File: config.mk
export PLATFORM = asap7
export DESIGN_NAME = fetch_decode
export DESIGN_NICKNAME = d
export VERILOG_FILES = /design/src/rtl/fetch_decode.sv
export SDC_FILE = /design/constraint.sdc
export NUM_CORES = 1
export LEC_CHECK = 0
export ABC_AREA = 1
export ABC_CLOCK_PERIOD_IN_PS = 310
export BUFFER_PORTS_ARGS = -buffer_cell BUFx4_ASAP7_75t_R
export CAP_MARGIN = 10
export CELL_PAD_IN_SITES_DETAIL_PLACEMENT = 2
export CELL_PAD_IN_SITES_GLOBAL_PLACEMENT = 2
export CORE_UTILIZATION = 40
export CORNER = BC
export CTS_CLUSTER_DIAMETER = 40
export DETAILED_ROUTE_END_ITERATION = 10
export PLACE_DENSITY = 0.94
export SKIP_LAST_GASP = 1
export SLEW_MARGIN = 20
export SYNTH_ARGS = -nofsm -noshare
export SYNTH_HDL_FRONTEND = slang
export SYNTH_SLANG_ARGS = --single-unit
File: constraint.sdc
# times in ps, capacitances in fF
create_clock -name clk -period 310 [get_ports clk]
set_input_delay 31 -clock clk [delete_from_list [all_inputs] [get_ports clk]]
set_output_delay 31 -clock clk [all_outputs]
set_load 1 [all_outputs]
File: src/rtl/fetch_decode.sv
// Instruction fetch/decode: walks the PC through a synchronous imem, buffers words in a prefetch FIFO.
// Optional feature macro: DECODE_ILLEGAL_CHECK_EN (opcodes 5-E flagged illegal and stop fetch like HALT).
module fetch_decode #(
    parameter logic [7:0]  RESET_PC   = 8'd10,
    parameter int unsigned FIFO_DEPTH = 2
) (
    input  logic        clk,
    input  logic        rst_n,
    output logic        imem_req,
    output logic [7:0]  imem_addr,
    input  logic [15:0] imem_rdata,
    input  logic        imem_rvalid,
    output logic        dec_valid,
    input  logic        dec_ready,
    output logic [3:0]  dec_op,
    output logic [1:0]  dec_rd,
    output logic [1:0]  dec_mode,
    output logic [7:0]  dec_operand,
    output logic [7:0]  dec_pc,
    output logic        dec_illegal,
    input  logic        redirect_valid,
    input  logic [7:0]  redirect_pc,
    output logic        halted
);

    localparam int unsigned PW = $clog2(FIFO_DEPTH);
    localparam int unsigned CW = $clog2(FIFO_DEPTH + 1);

    typedef enum logic {RUN, HALTED} state_e;

    state_e        state_q;
    logic [7:0]    pc_q;
    logic          epoch_q, req_epoch_q, inflight_q, started_q;
    logic [7:0]    resp_pc_q;
    logic [15:0]   word_q [FIFO_DEPTH];
    logic [7:0]    wpc_q  [FIFO_DEPTH];
    logic [PW-1:0] rd_ptr_q, wr_ptr_q;
    logic [CW-1:0] count_q;

    logic          fifo_empty, resp_ok, stop_op, in_stop;
    logic          handshake, push, pop;
    logic [CW:0]   occ;
    logic [15:0]   head_word;
    logic [7:0]    head_pc;

    // An empty FIFO presents the arriving response directly, so a word is decodable the cycle it returns.
    always_comb begin
        fifo_empty = (count_q == '0);
        resp_ok    = imem_rvalid && inflight_q && (req_epoch_q == epoch_q) && (state_q == RUN);
        head_word  = fifo_empty ? imem_rdata : word_q[rd_ptr_q];
        head_pc    = fifo_empty ? resp_pc_q  : wpc_q[rd_ptr_q];
`ifdef DECODE_ILLEGAL_CHECK_EN
        stop_op    = (imem_rdata[15:12] == 4'hF) ||
                     ((imem_rdata[15:12] >= 4'h5) && (imem_rdata[15:12] <= 4'hE));
`else
        stop_op    = (imem_rdata[15:12] == 4'hF);
`endif
        in_stop    = resp_ok && stop_op;
        dec_valid  = !fifo_empty || resp_ok;
        handshake  = dec_valid && dec_ready;
        push       = resp_ok && !(fifo_empty && dec_ready);
        pop        = handshake && !fifo_empty;
        occ        = (CW+1)'(count_q) + (CW+1)'(resp_ok) - (CW+1)'(handshake);
        imem_req   = started_q && (state_q == RUN) && !in_stop && (occ < (CW+1)'(FIFO_DEPTH));
        imem_addr  = pc_q;
        halted     = (state_q == HALTED) || in_stop;
    end

    always_comb begin
        dec_op      = '0;
        dec_rd      = '0;
        dec_mode    = '0;
        dec_operand = '0;
        dec_pc      = '0;
        dec_illegal = 1'b0;
        if (dec_valid) begin
            dec_op      = head_word[15:12];
            dec_rd      = head_word[11:10];
            dec_mode    = head_word[9:8];
            dec_operand = head_word[7:0];
            dec_pc      = head_pc;
`ifdef DECODE_ILLEGAL_CHECK_EN
            dec_illegal = (head_word[15:12] >= 4'h5) && (head_word[15:12] <= 4'hE);
`endif
        end
    end

    always_ff @(posedge clk) begin
        if (!rst_n) begin
            state_q     <= RUN;
            pc_q        <= RESET_PC;
            epoch_q     <= 1'b0;
            req_epoch_q <= 1'b0;
            inflight_q  <= 1'b0;
            started_q   <= 1'b0;
            resp_pc_q   <= '0;
            rd_ptr_q    <= '0;
            wr_ptr_q    <= '0;
            count_q     <= '0;
        end else begin
            started_q  <= 1'b1;
            inflight_q <= imem_req;
            if (imem_req) begin
                req_epoch_q <= epoch_q;
                resp_pc_q   <= pc_q;
            end
            // Any handshake this cycle has already completed; the flush discards everything left.
            if (redirect_valid) begin
                pc_q     <= redirect_pc;
                epoch_q  <= ~epoch_q;
                state_q  <= RUN;
                rd_ptr_q <= '0;
                wr_ptr_q <= '0;
                count_q  <= '0;
            end else begin
                if (imem_req) pc_q <= pc_q + 8'd1;
                if (in_stop) state_q <= HALTED;
                if (push) wr_ptr_q <= wr_ptr_q + PW'(1);
                if (pop) rd_ptr_q <= rd_ptr_q + PW'(1);
                count_q <= count_q + CW'(push) - CW'(pop);
            end
        end
    end

    always_ff @(posedge clk) begin
        if (push) begin
            word_q[wr_ptr_q] <= imem_rdata;
            wpc_q[wr_ptr_q]  <= resp_pc_q;
        end
    end

    assert property (@(posedge clk) disable iff (!rst_n)
        !(push && !pop && (count_q == CW'(FIFO_DEPTH))));

endmodule

==> results of run 1 <==
## cell usage in the layout, fill, tap and decap left out, drive strengths merged
| cell | count |
|---|---|
| AND2 | 10 |
| AND3 | 22 |
| AO21 | 57 |
| AO32 | 10 |
| AOI21 | 24 |
| BUF | 83 |
| DFFHQN | 74 |
| INV | 64 |
| NAND2 | 74 |
| NAND3 | 3 |
| NOR2 | 20 |
| NOR3 | 2 |
| OA21 | 34 |
| OA211 | 14 |
| OAI21 | 8 |
| OR2 | 1 |
| TIELO | 1 |
| XOR2 | 6 |
## state kept, by name (all words and copies together), names as in the netlist, named ones only
signal	cells
count_q	2
inflight_q	1
wpc_q	16
state_q	1
rd_ptr_q	1
imem_addr	8
resp_pc_q	8
wr_ptr_q	1
req_epoch_q	1
started_q	1
epoch_q	1
word_q	32
## power by group
part / total [mW] / internal, mW / switching [mW]
registers: 0.460 / 0.430 / 0.0299
clock network: 0.235 / 0.103 / 0.132
logic: 0.177 / 0.0978 / 0.0788
total: 0.872 / 0.630 / 0.241
## cell type report
type / count / area [µm²] / area share, %
clock inverters: 4 / 0.321 / 0.502
flip-flops and latches: 74 / 21.6 / 33.8
multi-input cells: 285 / 28.2 / 44.2
clock buffers: 11 / 1.22 / 1.92
well taps: 86 / 2.51 / 3.93
inverters: 60 / 2.74 / 4.29
repair buffers: 72 / 7.22 / 11.3
tie cells: 1 / 0.0437 / 0.0685
## cells by family (layout without fill, tap and decap cells)
logic type	Yosys count	in the layout	synth area share, %
other	1	1	0.0792
XOR/XNOR	6	6	1.77
buffers and inverters	87	147	9.74
AND/OR/NAND/NOR	132	132	22.2
flip-flops	74	74	39.1
AO/OA/AOI/OAI	147	147	27.2
## timing repair
item / 4_1_cts / 5_1_grt
setup buffers: 0 / 0
gates resized for setup: 0 / 0
endpoints found under the hold margin: 1 / 3
setup endpoints to repair: 0 / 0
hold buffers: 1 / 3
## worst max path at each step
| stage | startpoint | end | slack, ps | cells after the start |
|---|---|---|---|---|
| after CTS | epoch_q | imem_req | 20 | 6 |
| after global routing | epoch_q | imem_req | 7 | 6 |
| after global placement | epoch_q | wpc_q[0][0] | 57 | 9 |
| after detailed placement | epoch_q | wpc_q[0][0] | 50 | 9 |
| after floorplan | epoch_q | wpc_q[0][1] | 102 | 9 |
| final | epoch_q | dec_operand[5] | 19 | 6 |
## cells in the mapped netlist, drive strengths merged (10+ instances only)
library cell  count
DFFHQN           74
NAND2            74
INV              60
AO21             57
OA21             34
BUF              27
AOI21            24
AND3             22
NOR2             20
OA211            14
AND2             10
AO32             10
## metrics by stage
stage / power, mW / util (%) / setup WS [ps] / hold slack, ps
finish: 0.872 / 46.9 / 19.4 / 2.64
global route: 0.896 / 46.9 / 7.41 / 0.0248
CTS: 0.875 / 46.8 / 19.8 / 1.10
detailed placement: 0.649 / 45.6 / 50.1 / 36.8
global placement: 0.644 / 45.6 / 57.3 / 36.0
floorplan: 0.606 / - / 102 / 21.8
## per-layer routing
layer / up-vias / share of wire [%]
M2: 2139 / 39
M6: 0 / 0
M1: 1573 / -
M3: 167 / 52
M7: - / 0
M5: 0 / 3.5
M4: 47 / 6.0
## critical path, delay by kind of cell, from the launching register on
kind	cells	cell delay, ps
flops	1	53
simple gates	2	52
compound gates	1	42
buf+inv	2	32
xor+xnor	1	26
==> flow_metrics.py, run 1 <==
metrics = {
    "status": {
        "status": "complete, no violations",
    },
    "critical_path": {
        "crit_path_end_kind": "output pin",
        "path_cells": "XOR2x1, NOR2x2, INVx3, NAND2x1, OA211x2, BUFx4",
        "critical_path_arrival_ps": 260,
        "crit_path_start_kind": "flop",
        "r2r_start": "epoch_q",
        "r2r_end": "wpc_q[0][1]",
        "cp_slowest_cell": "DFFHQNx1",
        "cp_max_fo": 15,
        "rr_worst_depth": 9,
        "regToRegSetupSlack_ps": 51,
        "critPathRequiredTime_ps": 279,
        "critical_path_class": "flop to output pin",
        "slowest_delay_ps": 53,
    },
    "clock_network": {
        "clock_sinks": 74,
        "root_buffer": "BUFx4",
        "clock_latency_ps": 48,
        "cts_tree": "done",
        "htree_levels": 3,
        "cts_buffers": 9,
        "clock_path_buffers": 2,
        "path_clk_slew_ps": 18,
    },
    "power_and_ir_drop": {
        "peakVddDrop_v": 0.00367,
        "leakage_nw": 41.3,
        "power.density_nw_per_um2": 13700,
    },
    "global_routing": {
        "grt_pass1_wl_mm": 1.95,
        "use_m2_pct": 16.6,
        "grt-busiest-layer": "M3",
        "grt_use_total_pct": 8.04,
        "use_m4_pct": 2.33,
        "grt_pass1_vias": 4023,
        "grt-ovfl-total": 0,
        "use_m3_pct": 16.9,
        "grt_max_degree": 50,
    },
    "logic_synthesis": {
        "synthArstFlopShare_pct": 0,
        "ys_types": 27,
        "ys_ff_latch": 74,
        "synth.top_cell.area_share_pct": 39.1,
        "syn_nets": 476,
        "yosysSeqAreaShare_pct": 39.1,
        "syn_area_per_cell_um2": 0.124,
        "synth.area.top_cells": "DFFHQNx1 39%, NAND2x1 11%, AO21x1 8.9%, OA21x2 6.3%, AOI21x1 5.1%",
        "synth_area_um2": 55.2,
        "yosys.area.top_type": "DFFHQNx1",
        "ys.flop_type": "DFFHQNx1",
        "netlist_instances": 447,
        "synth_warnings": 1,
    },
    "routing": {
        "vias": 3926,
        "m2Wirelength_um": 468,
        "totalWireLength_mm": 1.21,
        "ant_nets": 0,
        "drc": 0,
        "wire_per_inst_um": 2.04,
        "first_pass_iters": 4,
        "detail_route.iter0.violations": 81,
        "dr_wl_m4_um": 72,
        "wl_m3_um": 624,
        "viasPerCell": 6.62,
    },
    "placed_design": {
        "place_inst": 574,
        "place_area_um2": 62.0,
        "port_buffers": 63,
        "globalplace.congestion": 0.525,
        "dp.final_hpwl_um": 876,
    },
    "cells_and_area": {
        "fin_cells": 593,
        "n_fill_cell": 908,
        "stdcell_area_um2": 63.8,
        "syn2layout_area_growth_pct": 15.6,
        "drive_gt1_share_pct": 31.6,
        "finalNetCount": 532,
        "n_antenna_cell": 0,
    },
    "hold_path": {
        "min_from": "rst_n",
        "hold_class": "input pin to flop",
        "hold_end": "started_q",
        "hold-path-cell-count": 2,
    },
    "timing": {
        "max_freq_mhz": 3440,
        "maxSlewHeadroom_pct": 56.7,
        "finalSetupViolCount": 0,
        "finalSetupTns_ps": 0,
        "finalMaxSlewViolations": 0,
        "fin_skew_ps": 3.09,
        "period_share_pct": 93.7,
        "rsz0062_at_grt": "false",
        "tightest_slew_ps": 139,
        "finalHoldViolCount": 0,
        "finalWorstPathRequiredPeriod_ps": 291,
    },
    "flow_run": {
        "maxCapViolations": 0,
    },
    "floorplan": {
        "start_util_pct": 40.6,
        "die_h_um": 13.7,
        "core_um2": 136,
        "pin_count": 65,
        "die_x_um": 13.7,
        "num_rows": 43,
        "dieArea_um2": 189,
    },
}
Note: power is estimated with default switching activity, not from simulation.
==> run 2, diff against run 1 <==
--- a/config.mk
+++ b/config.mk
@@ -5,17 +5,17 @@
 export SDC_FILE = /design/constraint.sdc
 export NUM_CORES = 1
 export LEC_CHECK = 0
-export ABC_AREA = 1
+export ABC_AREA = 0
 export ABC_CLOCK_PERIOD_IN_PS = 310
 export BUFFER_PORTS_ARGS = -buffer_cell BUFx4_ASAP7_75t_R
 export CAP_MARGIN = 10
 export CELL_PAD_IN_SITES_DETAIL_PLACEMENT = 2
 export CELL_PAD_IN_SITES_GLOBAL_PLACEMENT = 2
-export CORE_UTILIZATION = 40
+export CORE_UTILIZATION = 39
 export CORNER = BC
 export CTS_CLUSTER_DIAMETER = 40
 export DETAILED_ROUTE_END_ITERATION = 10
-export PLACE_DENSITY = 0.94
+export PLACE_DENSITY = 0.93
 export SKIP_LAST_GASP = 1
 export SLEW_MARGIN = 20
 export SYNTH_ARGS = -nofsm -noshare
==> run 2 against run 1 <==
Clock skew is 0.86 ps lower. Critical path type unchanged. Hold slack better by 1.5 ps. Highest routed layer unchanged. Maximum frequency is 0.43% lower. Largest power group unchanged.
==> flow_metrics.py, run 2 <==
metrics = {
    "critical_path": {
        "critical_path_arrival_ps": 261,
        "critPathRequiredTime_ps": 279,
        "cp_max_fo": 11,
        "startpoint": "epoch_q",
        "critical_path_class": "flop to output pin",
        "crit_path_end_kind": "output pin",
        "crit_path_start_kind": "flop",
        "r2r_start": "epoch_q",
    },
    "placed_design": {
        "pre_cts_slack_ps": 67.1,
        "dp.final_hpwl_um": 895,
        "globalplace.congestion": 0.525,
        "port_buffers": 63,
    },
    "logic_synthesis": {
        "synth_common_cells": "79 x AO21x1, 74 x DFFHQNx1, 50 x INVx1",
        "netlist_instances": 449,
        "synth_warnings": 1,
        "synth.area.top_cells": "DFFHQNx1 40%, AO21x1 13%, NOR2x1 5.9%, AND2x2 5.3%, AND3x1 4.3%",
        "syn_nets": 478,
        "ys_types": 31,
        "synth_area_um2": 54.6,
        "ys.flop_type": "DFFHQNx1",
        "yosysSeqAreaShare_pct": 39.5,
        "yosys.area.top_type": "DFFHQNx1",
        "synth.top_cell.area_share_pct": 39.5,
        "synthArstFlopShare_pct": 0,
        "ys_ff_latch": 74,
        "syn_area_per_cell_um2": 0.122,
        "yosysMostFrequentCell": "AO21x1",
    },
    "power_and_ir_drop": {
        "leakage_nw": 42.1,
        "power.density_nw_per_um2": 14400,
        "peakVddDrop_v": 0.00348,
    },
    "timing": {
        "maxSlewHeadroom_pct": 63.1,
        "fin_skew_ps": 2.23,
        "setup_slack_ps": 18.1,
        "finalSetupTns_ps": 0,
        "finalMaxSlewViolations": 0,
        "period_share_pct": 94.2,
        "tightest_slew_ps": 118,
        "finalWorstPathRequiredPeriod_ps": 292,
        "finalHoldViolCount": 0,
        "rsz0062_at_grt": "false",
        "max_freq_mhz": 3430,
        "finalSetupViolCount": 0,
    },
    "floorplan": {
        "die_x_um": 13.8,
        "core_um2": 137,
        "num_rows": 43,
        "pin_count": 65,
        "die_h_um": 13.8,
        "dieArea_um2": 191,
        "start_util_pct": 39.9,
    },
    "cells_and_area": {
        "top_regs": "word_q (32), wpc_q (16)",
        "n_antenna_cell": 0,
        "top_register": "word_q",
        "largest_reg_flops": 32,
        "mostFrequentLayoutCell": "AO21x1",
        "finalNetCount": 531,
        "drive_gt1_share_pct": 34.5,
        "syn2layout_area_growth_pct": 16.9,
        "final_cell_mix": "79 x AO21x1, 74 x DFFHQNx1, 72 x BUFx4, 50 x INVx1, 37 x NOR2x1",
    },
    "global_routing": {
        "grt_pass1_vias": 4054,
        "grt_max_degree": 49,
        "grt_use_total_pct": 7.91,
        "grt-ovfl-total": 0,
        "grt_pass1_wl_mm": 1.97,
    },
    "clock_network": {
        "clock_latency_ps": 46,
        "path_clk_slew_ps": 17,
        "cts_tree": "done",
        "cts_buffers": 9,
        "root_buffer": "BUFx4",
        "cts_setup_buffers": 0,
        "htree_levels": 3,
        "clock_path_buffers": 2,
        "clock_sinks": 74,
    },
    "status": {
        "status": "complete, no violations",
    },
    "routing": {
        "detail_route.iter0.violations": 69,
        "vias": 4000,
        "totalWireLength_mm": 1.22,
        "viasPerCell": 6.75,
        "ant_nets": 0,
        "first_pass_iters": 3,
        "wire_per_inst_um": 2.06,
        "drc": 0,
    },
    "flow_run": {
        "maxCapViolations": 0,
    },
    "hold_path": {
        "hold_class": "input pin to flop",
        "min_from": "imem_rdata[3]",
    },
}
[run 2: kinds of logic after synthesis]
kind of cell / after synthesis / share of synthesized area, %
DFF: 74 / 39.5
buffers and inverters: 82 / 8.66
AOI/OAI and AO/OA: 137 / 26.0
xor gates and xnor gates: 4 / 1.20
other: 1 / 0.0801
and+or+nand+nor: 151 / 24.5
[run 2: path summary, 6_finish.rpt]
path | cells past startpoint | slack, ps | to
hold / removal | 2 | 4 | word_q[1][3]
setup reg to reg | 5 | 67 | wpc_q[1][3]
hold reg to reg | 1 | 38 | wpc_q[0][0]
setup / recovery | 5 | 18 | imem_req
[run 2: cell type report]
type	instances	area [µm²]
Inverter	51	2.25
Timing Repair Buffer	73	7.29
Tap cell	86	2.51
Fill cell	921	72.9
Tie cell	1	0.0437
Clock buffer	16	1.88
Multi-Input combinational cell	292	28.2
Sequential cell	74	21.6
[run 2: power breakdown]
part	switching, mW	internal (mW)
Clock	0.123	0.144
Combinational	0.0768	0.108
Sequential	0.0292	0.438
[run 2: worst max-delay path, stage by stage, from the launching register on]
cell	delay (ps)
DFFHQNx1	52
XOR2x2	26
OR4x2	36
AO21x1	41
AND2x2	34
BUFx4	24
[run 2: per-layer routing]
layer / wire, µm / GRT usage (%) / up-vias
M1: - / - / 1607
M2: 505 / 16.9 / 2225
M3: 619 / 17.0 / 132
M4: 65 / 2.10 / 36
M5: 30 / 2.28 / 0
M6: 0 / 0 / 0
M7: 0 / 0 / -
[run 2: what timing repair did]
action / CTS / global route
gates resized for setup: 0 / 0
hold buffers: 1 / 4
hold endpoints to repair: 1 / 4
endpoints found under the setup margin: 0 / 0
[run 2: metrics by stage]
stage                     utilization, %  cells  hold WS, ps  power (mW)  instance area, µm²
final                               46.7    593         4.14       0.919                63.8
after global routing                46.7    593        0.992       0.944                63.8
after CTS                           46.4    589       0.0756       0.923                63.5
after detailed placement            45.0    572         37.7       0.665                61.5
after global placement              45.0    572         37.3       0.659                61.5
after floorplan                        -    449         21.8       0.622                54.6
==> run 3, diff against run 2 <==
--- a/config.mk
+++ b/config.mk
@@ -5,17 +5,18 @@
 export SDC_FILE = /design/constraint.sdc
 export NUM_CORES = 1
 export LEC_CHECK = 0
-export ABC_AREA = 0
+export ABC_AREA = 1
 export ABC_CLOCK_PERIOD_IN_PS = 310
 export BUFFER_PORTS_ARGS = -buffer_cell BUFx4_ASAP7_75t_R
 export CAP_MARGIN = 10
 export CELL_PAD_IN_SITES_DETAIL_PLACEMENT = 2
 export CELL_PAD_IN_SITES_GLOBAL_PLACEMENT = 2
-export CORE_UTILIZATION = 39
+export CORE_UTILIZATION = 40
 export CORNER = BC
 export CTS_CLUSTER_DIAMETER = 40
 export DETAILED_ROUTE_END_ITERATION = 10
-export PLACE_DENSITY = 0.93
+export HOLD_SLACK_MARGIN = 15.0
+export PLACE_DENSITY = 0.94
 export SKIP_LAST_GASP = 1
 export SLEW_MARGIN = 20
 export SYNTH_ARGS = -nofsm -noshare
==> run 3 against run 2 <==
Clock-buffer cell count is 5 lower. Sequential share of layout area down 1.4 points. Sequential power shrank 1%. Critical path depth is 1 higher. Clock skew is 0.75 ps higher. Non-clock buffer count is 37 higher. Via count grew 3.1%. Hold slack better by 14 ps. First-iteration DRC count increased by 2.9%. Combinational power hardly changed. Utilization grew 2.3 points.
==> flow_metrics.py, run 3 (synthesis results as in run 1) <==
metrics = {
    "timing": {
        "maxSlewHeadroom_pct": 55.2,
        "finalSetupViolCount": 0,
        "finalWorstPathRequiredPeriod_ps": 291,
        "tightest_slew_ps": 143,
        "finalMaxSlewViolations": 0,
        "rsz0062_at_grt": "false",
        "fin_skew_ps": 2.99,
        "finalSetupTns_ps": 0,
        "period_share_pct": 93.8,
        "holdWs_ps": 17.7,
        "max_freq_mhz": 3440,
        "finalHoldViolCount": 0,
    },
    "clock_network": {
        "root_buffer": "BUFx4",
        "cts_buffers": 9,
        "cts_setup_buffers": 0,
        "htree_levels": 3,
        "cts.repair.resized": 0,
        "clock_path_buffers": 2,
        "ctsHoldBuffers": 37,
        "path_clk_slew_ps": 18,
        "cts_tree": "done",
        "clock_latency_ps": 48,
        "clock_sinks": 74,
    },
    "critical_path": {
        "critical_path_class": "flop to output pin",
        "startpoint": "epoch_q",
        "crit_path_end_kind": "output pin",
        "cp_max_fo": 15,
        "critPathRequiredTime_ps": 279,
        "critical_path_arrival_ps": 260,
        "r2r_start": "epoch_q",
        "crit_path_start_kind": "flop",
    },
    "routing": {
        "wire_per_inst_um": 2.09,
        "viasPerCell": 6.53,
        "drc": 0,
        "ant_nets": 0,
        "totalWireLength_mm": 1.32,
        "first_pass_iters": 4,
        "detail_route.iter0.violations": 71,
        "vias": 4122,
    },
    "cells_and_area": {
        "largest_reg_flops": 32,
        "drive_gt1_share_pct": 36.3,
        "top_register": "word_q",
        "mostFrequentLayoutCell": "DFFHQNx1",
        "final_cell_mix": "74 x DFFHQNx1, 72 x NAND2x1, 72 x BUFx4, 56 x INVx1, 56 x AO21x1",
        "top_regs": "word_q (32), wpc_q (16)",
        "postLayoutCoreUtil_pct": 49.0,
        "fin_cells": 631,
        "syn2layout_area_growth_pct": 20.7,
        "finalNetCount": 570,
        "n_antenna_cell": 0,
    },
    "power_and_ir_drop": {
        "fin_total_pwr_mw": 0.885,
        "power.density_nw_per_um2": 13300,
        "leakage_nw": 42.9,
        "peakVddDrop_v": 0.00363,
    },
    "floorplan": {
        "die_h_um": 13.7,
        "die_x_um": 13.7,
        "core_um2": 136,
        "num_rows": 43,
        "dieArea_um2": 189,
        "pin_count": 65,
        "start_util_pct": 40.6,
    },
    "status": {
        "status": "complete, no violations",
    },
    "placed_design": {
        "globalplace.congestion": 0.525,
        "place_inst": 574,
        "dp.final_hpwl_um": 876,
        "port_buffers": 63,
    },
    "flow_run": {
        "maxCapViolations": 0,
    },
    "global_routing": {
        "grt_pass1_vias": 4299,
        "grt_use_total_pct": 8.70,
        "grt_max_degree": 50,
        "grt-ovfl-total": 0,
        "grt_pass1_wl_mm": 2.11,
    },
    "hold_path": {
        "min_from": "redirect_valid",
        "hold_class": "input pin to flop",
    },
}
[run 3: cell type report]
type                    instances  area, µm²
fillers                       926       69.4
multi-input cells             285       28.2
flip-flops and latches         74       21.6
repair buffers                110       9.99
inverters                      60       2.74
well taps                      86       2.51
clock buffers                  11       1.22
clock inverters                 4      0.321
tie cells                       1     0.0437
[run 3: critical path, cell delays in order (launching register included)]
cell	delay [ps]
DFFHQNx1	53
XOR2x1	26
NOR2x2	27
INVx3	13
NAND2x1	26
OA211x2	42
BUFx4	19
[run 3: through the flow]
stage | cell area, µm² | setup slack [ps]
after floorplan | 55.2 | 102
after global placement | 62.0 | 57.3
after detailed placement | 62.0 | 50.1
after CTS | 66.3 | 19.8
after global routing | 66.6 | 7.02
final | 66.6 | 19.1
[run 3: report_power, final]
group / total [mW] / internal (mW) / switching, mW
combinational: 0.188 / 0.106 / 0.0826
clock: 0.237 / 0.103 / 0.134
sequential: 0.460 / 0.430 / 0.0300
[run 3: layer usage]
| layer | global-route usage [%] | wire [µm] | vias up |
|---|---|---|---|
| M1 | - | - | 1649 |
| M2 | 17.2 | 498 | 2272 |
| M3 | 19.2 | 708 | 156 |
| M4 | 2.33 | 67 | 45 |
| M5 | 3.30 | 43 | 0 |
| M6 | 0 | 0 | 0 |
| M7 | 0 | 0 | - |
[run 3: worst paths after layout]
kind	depth (start not counted)	slack (ps)	endpoint
max	6	19	dec_operand[5]
min	4	18	imem_addr[6]
max reg2reg	9	48	wpc_q[0][1]
min reg2reg	1	37	resp_pc_q[4]
